[config.mk]
export PLATFORM = ihp-sg13g2
export DESIGN_NAME = axi_fifo_to_native_fifo
export DESIGN_NICKNAME = d
export VERILOG_FILES = /design/src/rtl/axi_fifo_pkg.sv /design/src/rtl/axis_fifo_core.sv /design/src/rtl/axi_fifo_to_native_fifo.sv
export SDC_FILE = /design/constraint.sdc
export NUM_CORES = 2
export LEC_CHECK = 0
export ABC_CLOCK_PERIOD_IN_PS = 1800
export BUFFER_PORTS_ARGS = -buffer_cell sg13g2_buf_2
export CORE_UTILIZATION = 30
export CTS_CLUSTER_DIAMETER = 200
export CTS_CLUSTER_SIZE = 5
export DETAILED_ROUTE_END_ITERATION = 8
export HOLD_SLACK_MARGIN = 0.05
export PLACE_DENSITY = 0.45
export SKIP_CTS_REPAIR_TIMING = 1
export SYNTH_ARGS = -nofsm -noshare
export SYNTH_HDL_FRONTEND = slang
export SYNTH_HIERARCHICAL = 1
export SYNTH_SLANG_ARGS = --single-unit
[constraint.sdc]
create_clock -name clk -period 1.8 [get_ports clk]
set_input_delay 0 -clock clk [delete_from_list [all_inputs] [get_ports clk]]
set_output_delay 0 -clock clk [all_outputs]
set_load 0.01 [all_outputs]
[src/rtl/axi_fifo_pkg.sv]
// Shared defaults and pointer-width helper for the native/AXIS FIFO slice.
package axi_fifo_pkg;

    localparam int DATA_W_DEF = 64;
    localparam int DEPTH_DEF  = 32;

    function automatic int addr_w(input int depth);
        return $clog2(depth);
    endfunction

endpackage

[src/rtl/axis_fifo_core.sv]
// AXI-Stream FIFO core: memory, wrapping pointers and occupancy count.
// Latency: a word accepted at edge N is offered on m_axis from edge N (FWFT).
// Backpressure: s_axis_tready drops while DEPTH words are held; m_axis_tvalid drops when empty.
module axis_fifo_core
    import axi_fifo_pkg::*;
#(
    parameter int DATA_W = DATA_W_DEF,
    parameter int DEPTH  = DEPTH_DEF
) (
    input  logic              clk,
    input  logic              srst,
    input  logic              s_axis_tvalid,
    output logic              s_axis_tready,
    input  logic [DATA_W-1:0] s_axis_tdata,
    output logic              m_axis_tvalid,
    input  logic              m_axis_tready,
    output logic [DATA_W-1:0] m_axis_tdata
);

    localparam int ADDR_W = addr_w(DEPTH);
    localparam int CNT_W  = ADDR_W + 1;
    localparam logic [CNT_W-1:0] FULL_CNT = CNT_W'(DEPTH);

    logic [DATA_W-1:0] mem [DEPTH];
    logic [ADDR_W-1:0] wr_ptr;
    logic [ADDR_W-1:0] rd_ptr;
    logic [CNT_W-1:0]  count;
    logic              push;
    logic              pop;

    assign s_axis_tready = (count != FULL_CNT);
    assign m_axis_tvalid = (count != '0);
    assign push          = s_axis_tvalid & s_axis_tready;
    assign pop           = m_axis_tready & m_axis_tvalid;
    assign m_axis_tdata  = mem[rd_ptr];

    // Storage is deliberately left out of reset; the count alone defines validity.
    always_ff @(posedge clk) begin
        if (push) begin
            mem[wr_ptr] <= s_axis_tdata;
        end
    end

    always_ff @(posedge clk or negedge srst) begin
        if (!srst) begin
            wr_ptr <= '0;
            rd_ptr <= '0;
            count  <= '0;
        end else begin
            if (push) begin
                wr_ptr <= wr_ptr + ADDR_W'(1);
            end
            if (pop) begin
                rd_ptr <= rd_ptr + ADDR_W'(1);
            end
            case ({push, pop})
                2'b10:   count <= count + CNT_W'(1);
                2'b01:   count <= count - CNT_W'(1);
                default: count <= count;
            endcase
        end
    end

endmodule

[src/rtl/axi_fifo_to_native_fifo.sv]
// Native (wr_en/full, rd_en/empty) FIFO built on the AXIS core; dout forced to 0 when empty.
// Latency: one cycle write-to-read, first-word-fall-through on dout.
// Backpressure: writes dropped while full; reads ignored while empty.
module axi_fifo_to_native_fifo
    import axi_fifo_pkg::*;
#(
    parameter int DATA_W = DATA_W_DEF,
    parameter int DEPTH  = DEPTH_DEF
) (
    input  logic              clk,
    input  logic              srst,
    input  logic              wr_en,
    input  logic              rd_en,
    input  logic [DATA_W-1:0] din,
    output logic              empty,
    output logic              full,
    output logic [DATA_W-1:0] dout
);

    logic              s_tready;
    logic              m_tvalid;
    logic [DATA_W-1:0] m_tdata;

    axis_fifo_core #(
        .DATA_W (DATA_W),
        .DEPTH  (DEPTH)
    ) u_core (
        .clk           (clk),
        .srst          (srst),
        .s_axis_tvalid (wr_en),
        .s_axis_tready (s_tready),
        .s_axis_tdata  (din),
        .m_axis_tvalid (m_tvalid),
        .m_axis_tready (rd_en),
        .m_axis_tdata  (m_tdata)
    );

    assign full  = ~s_tready;
    assign empty = ~m_tvalid;
    // Stale memory must never leak out while nothing valid is held.
    assign dout  = empty ? '0 : m_tdata;

endmodule

# Word-level counts from Yosys, hierarchy flattened

Memory sizes are Yosys's and may differ from the RTL's.
Index checks and enable logic that the tools add are counted.

Flip-flop bits (word level): 16
Input bits: 68
Memories: 1
Word-level logic and storage cells: 21
Memory bits (writable): 2048
Output and inout bits: 66

Bitwise operators: 4
Reduce and logical (&&, ||, !) cells: 2
Mux-type cells: 4
Eq/ne operators: 3
Add/subtract/negate cells: 4

Memories:

| memory     | words | width | rd ports | clocked after memory_dff | write ports | line                 | RTL |
|---|---|---|---|---|---|---|---|
| u_core.mem | 32    | 64    | 1        | 0                        | 1           | axis_fifo_core.sv:24 | `logic [DATA_W-1:0] mem [DEPTH];` |

Operators with widths:

| cell                                                 | number |
|---|---|
| 2-to-1 mux 64 bit                                    | 1 |
| one-hot mux 6 bit (2 select lines)                   | 1 |
| adder 5 x 1 -> 5 bit (second input constant)         | 2 |
| adder 6 x 1 -> 6 bit (second input constant)         | 1 |
| inequality test 6 bit (second input constant)        | 1 |
| nonzero test 6 bit                                   | 1 |
| subtractor 6 x 1 -> 6 bit (second input constant)    | 1 |
| bitwise AND 1 bit                                    | 2 |
| equality test 2 x 1 -> 1 bit (second input constant) | 1 |
| equality test 2 bit (second input constant)          | 1 |
| 2-to-1 mux 1 bit                                     | 2 |
| NOT 1 bit                                            | 2 |
| nonzero test 2 bit                                   | 1 |

# Longest topological paths before layout

Depth after elaboration: 4
Depth in mapped cells: 12

# By module

The synthesis kept the hierarchy.

Modules (own cells, without submodules):

| module                  | instances | cells each | area an instance (um^2) |
|---|---|---|---|
| axis_fifo_core          | 1         | 6244       | 178758.0 |
| axi_fifo_to_native_fifo | 1         | 73         | 872.7 |

# Least setup slack after synthesis

OpenSTA, ideal clock, no wires.

Path kind: reg-to-reg
From: register u_core.count[2]
To: memory u_core/mem[26][13] (netlist name)
Buffers on the path: 7
Clock period less this slack: 1432 ps
Required time: 1678 ps
Stages on the path, launching flop included: 13
Data arrival time: 1310 ps
Path slack: 368 ps
Cell sequence: dfrbpq_1 buf_16 or4_1 buf_4 nor3_2 buf_8 inv_8 buf_16 nand4_1 buf_4 buf_16 buf_16 mux2_1

Cells in the longest elaborated chain, start to end: 4

RTL lines:

| item                                   | line                 | RTL |
|---|---|---|
| start: declaration                     | axis_fifo_core.sv:27 | `logic [CNT_W-1:0] count;` |
| start signal: assignment               | axis_fifo_core.sv:57 | `2'b10: count <= count + CNT_W'(1);` |
| start signal: assignment               | axis_fifo_core.sv:58 | `2'b01: count <= count - CNT_W'(1);` |
| start signal: assignment               | axis_fifo_core.sv:59 | `default: count <= count;` |
| inequality test 6 bit                  | axis_fifo_core.sv:31 | `assign s_axis_tready = (count != FULL_CNT);` |
| bitwise AND 1 bit                      | axis_fifo_core.sv:33 | `assign push = s_axis_tvalid & s_axis_tready;` |
| 2-to-1 mux 1 bit                       | axis_fifo_core.sv:39 | `if (push) begin` |
| 2-to-1 mux 1 bit (implied by the code) | axis_fifo_core.sv:40 | `mem[wr_ptr] <= s_axis_tdata;` |
| end: declaration                       | axis_fifo_core.sv:24 |  |

Every way passes these cells.

# Final worst setup path

From: register u_core.rd_ptr[0]
To: output port dout[22]

Cells in the longest elaborated chain, start to end: 2

RTL lines:

| item                      | line                          | RTL |
|---|---|---|
| start: declaration        | axis_fifo_core.sv:26          | `logic [ADDR_W-1:0] rd_ptr;` |
| start signal: assignment  | axis_fifo_core.sv:54          | `rd_ptr <= rd_ptr + ADDR_W'(1);` |
| memory read (32 x 64 bit) | n/a                           |  |
| net m_tdata[22]           | axi_fifo_to_native_fifo.sv:22 | `logic [DATA_W-1:0] m_tdata;` |
| 2-to-1 mux 64 bit         | axi_fifo_to_native_fifo.sv:41 | `assign dout = empty ? '0 : m_tdata;` |
| end: declaration          | axi_fifo_to_native_fifo.sv:17 | `output logic [DATA_W-1:0] dout` |

The timed path passes the listed nets, and every way through them passes these cells.

==> flow_metrics.py <==
metrics = {
    "outcome": {
        "status": "complete, but fails checks",
        "violations": "fanout limit, setup timing",
    },
    "layout": {
        "drive_gt1_share_pct": 15.4,
        "most-common-layout-cells": "2181 x mux2_1, 2059 x dfrbpq_1, 2048 x tiehi",
        "layout_commonest_cell": "mux2_1",
        "multiInputGateArea_sq_um": 65500,
        "final_nets": 9654,
        "num-fill-cells": 35200,
        "regArea_sq_um": 101000,
        "area_growth_pct": 25.9,
    },
    "power_and_ir_drop": {
        "switchingPower_mw": 46.6,
        "clkPwrFrac_pct": 27.8,
        "power_leakage_nw": 25100,
        "p_comb_share_pct": 27.2,
        "pwr_density_cell_nw_per_um2": 942,
        "vdd_drop_max_mv": 21.6,
        "intPower_mw": 166,
        "seq_power_share_pct": 45.0,
        "power.share.switching_pct": 21.9,
    },
    "critical_path": {
        "worstSetupStartpointType": "register",
        "r2r_setup_slack_ps": 90,
        "required_ps": 1800,
        "cp-end-kind": "output port",
        "cp_max_fo": 8,
        "criticalPathCategory": "reg -> out",
        "cp_data_arrival_time_ps": 2070,
    },
    "cts": {
        "root_buffer": "buf_16",
        "tritoncts": "done",
        "clk_latency_ps": 510,
        "cts.sinks": 2064,
        "clk_pin_slew_worst_paths_ps": 20,
        "cts_max_level": 6,
        "cts.path.max_buffers": 4,
        "numCtsBuffers": 483,
    },
    "flow_run": {
        "maxCapViolations": 0,
    },
    "yosys": {
        "syn_area_sq_um": 180000,
        "synth_seq_cells": 2064,
        "seq_area_frac_synth_pct": 56.3,
        "yosysWarnings": 4,
        "syn_inst": 6317,
        "synth_cell_types": 38,
        "syn_avg_cell_area_sq_um": 28.4,
    },
    "die": {
        "die_y_microns": 809,
        "placementRows": 204,
        "die_area_sq_um": 654000,
        "tap_cells": 0,
        "fp.coreArea_sq_um": 596000,
        "io_pins": 134,
        "die_w_microns": 809,
        "start_util_pct": 30.1,
    },
    "min_path": {
        "hold_class": "in -> reg",
    },
    "route": {
        "drtIter0Drc": 2016,
        "dr.pass1.iters": 5,
        "finalWirelength_mm": 425,
        "drc": 0,
        "wire_per_inst_microns": 44.1,
        "vias": 56500,
        "postRouteAntennaNets": 0,
        "avgViaCountPerCell": 5.87,
    },
    "sta": {
        "rsz0062_at_grt": "yes",
        "hold_viol": 0,
        "maxSlewHeadroom_pct": 80.1,
        "clock_skew_ps": 14.5,
        "max_freq_mhz": 482,
        "period_share_pct": 115,
        "worst_slew_pin_slew_ps": 500,
        "maxSlewViolCount": 0,
        "fin_ws_ps": -274,
        "holdWs_ps": 176,
        "period_minus_slack_ps": 2070,
        "drv_fanout": 4,
        "fin_tns_setup_ps": -10780,
        "setup_viol": 64,
    },
    "place": {
        "io_buffers": 133,
        "place.gp.congestion": 0.448,
        "hpwl_mm": 311,
    },
    "grt": {
        "grtUsageTotal_pct": 8.07,
        "grt_pass1_vias": 63400,
        "overflow": 0,
        "antenna_found_initial": 12,
        "grt_pass1_wl_mm": 585,
        "grt_start_max_net_pins": 17,
    },
}
## final cells by class
cell class	count	share of cell area (%)
multi-input combinational	3497	28.9
tie	2048	6.57
clock buffer	519	10.4
timing repair buffer	1477	9.34
sequential	2064	44.7
inverter	15	0.0449
antenna	2	0.00481
## logic make-up after synthesis
| logic type | synth area share (%) |
|---|---|
| other | 0.00404 |
| buffers and inverters | 7.65 |
| and+or+nand+nor | 3.09 |
| muxes | 31.5 |
| DFF | 56.3 |
| xor gates and xnor gates | 0.0970 |
| AOI/OAI and AO/OA | 1.38 |
## flip-flops by register name, summed over array words and instances (netlist names)
register / cells
u_core/rd_ptr: 5
u_core/wr_ptr: 5
u_core/count: 6
u_core/mem: 2048
## metrics by stage
step / power (mW) / instance area [sq um] / utilization (%) / cells / setup slack (ps)
2_1_floorplan: 132 / 194000 / - / 8364 / 368
3_3_place_gp: 149 / 195000 / 32.7 / 8887 / -269
3_5_place_dp: 150 / 195000 / 32.7 / 8887 / -251
4_1_cts: 209 / 219000 / 36.7 / 9406 / -974
5_1_grt: 221 / 226000 / 37.9 / 9621 / -685
6_report: 213 / 226000 / 37.9 / 9622 / -274
## worst max-delay path, stage by stage (launching register included)
cell and delay (ps):
dfrbpq_2 210, buf_16 100, buf_1 80, buf_8 110
buf_16 100, buf_16 80, mux4_1 190, or2_1 80
o21ai_1 80, nor4_2 200, buf_2 130, and2_1 110
buf_8 80
## path summary, 6_finish.rpt
| path | start | end | depth (start not counted) |
|---|---|---|---|
| min reg2reg | u_core/mem[27][60] | u_core/mem[27][60] | 1 |
| min in group asynchronous | srst | u_core/wr_ptr[1] | 3 |
| min | din[26] | u_core/mem[26][26] | 3 |
| max | u_core/rd_ptr[0] | dout[22] | 12 |
| max in group asynchronous | srst | u_core/count[1] | 3 |
| max reg2reg | u_core/count[2] | u_core/mem[16][61] | 11 |
## cells in the mapped netlist, drive strengths merged
| master | n | share of area [%] |
|---|---|---|
| nor2b | 11 | 0.058 |
| mux2 | 2181 | 22 |
| mux4 | 446 | 9.5 |
| nand3b | 3 | 0.021 |
| tiehi | 1 | 0.0040 |
| inv | 15 | 0.053 |
| nor3 | 11 | 0.084 |
| xnor2 | 11 | 0.089 |
| a21oi | 3 | 0.015 |
| or4 | 29 | 0.23 |
| nand3 | 26 | 0.13 |
| a22oi | 8 | 0.048 |
| and2 | 69 | 0.35 |
| nand2 | 14 | 0.059 |
| dfrbpq | 2064 | 56 |
| xor2 | 1 | 0.0081 |
| o21ai | 253 | 1.3 |
| nand4 | 15 | 0.091 |
| buf | 740 | 7.6 |
| nor2 | 112 | 0.46 |
| a21o | 2 | 0.014 |
| or3 | 2 | 0.014 |
| and3 | 1 | 0.0071 |
| or2 | 160 | 0.81 |
| and4 | 3 | 0.027 |
| a221oi | 3 | 0.024 |
| nand2b | 65 | 0.33 |
| nor4 | 68 | 0.42 |
## power by group through the flow
| stage | registers, mW | logic [mW] | clock network, mW |
|---|---|---|---|
| after floorplan | 93.6 | 38.1 | 0 |
| after global placement | 96.1 | 53.0 | 0 |
| after detailed placement | 96.5 | 53.0 | 0 |
| after CTS | 96.1 | 53.4 | 59.5 |
| after global routing | 97.5 | 62.6 | 61.4 |
| final | 96.0 | 58.0 | 59.1 |
## routing by layer
layer	share of wire (%)	track usage [%]	vias up	wire, microns
Metal2	51	17.8	26400	215000
Metal3	49	14.5	257	207000
Metal5	0.029	0	-	122
Metal1	-	-	29800	-
Metal4	0.50	0.0595	12	2120
Note: power is estimated with default switching activity, not from simulation.
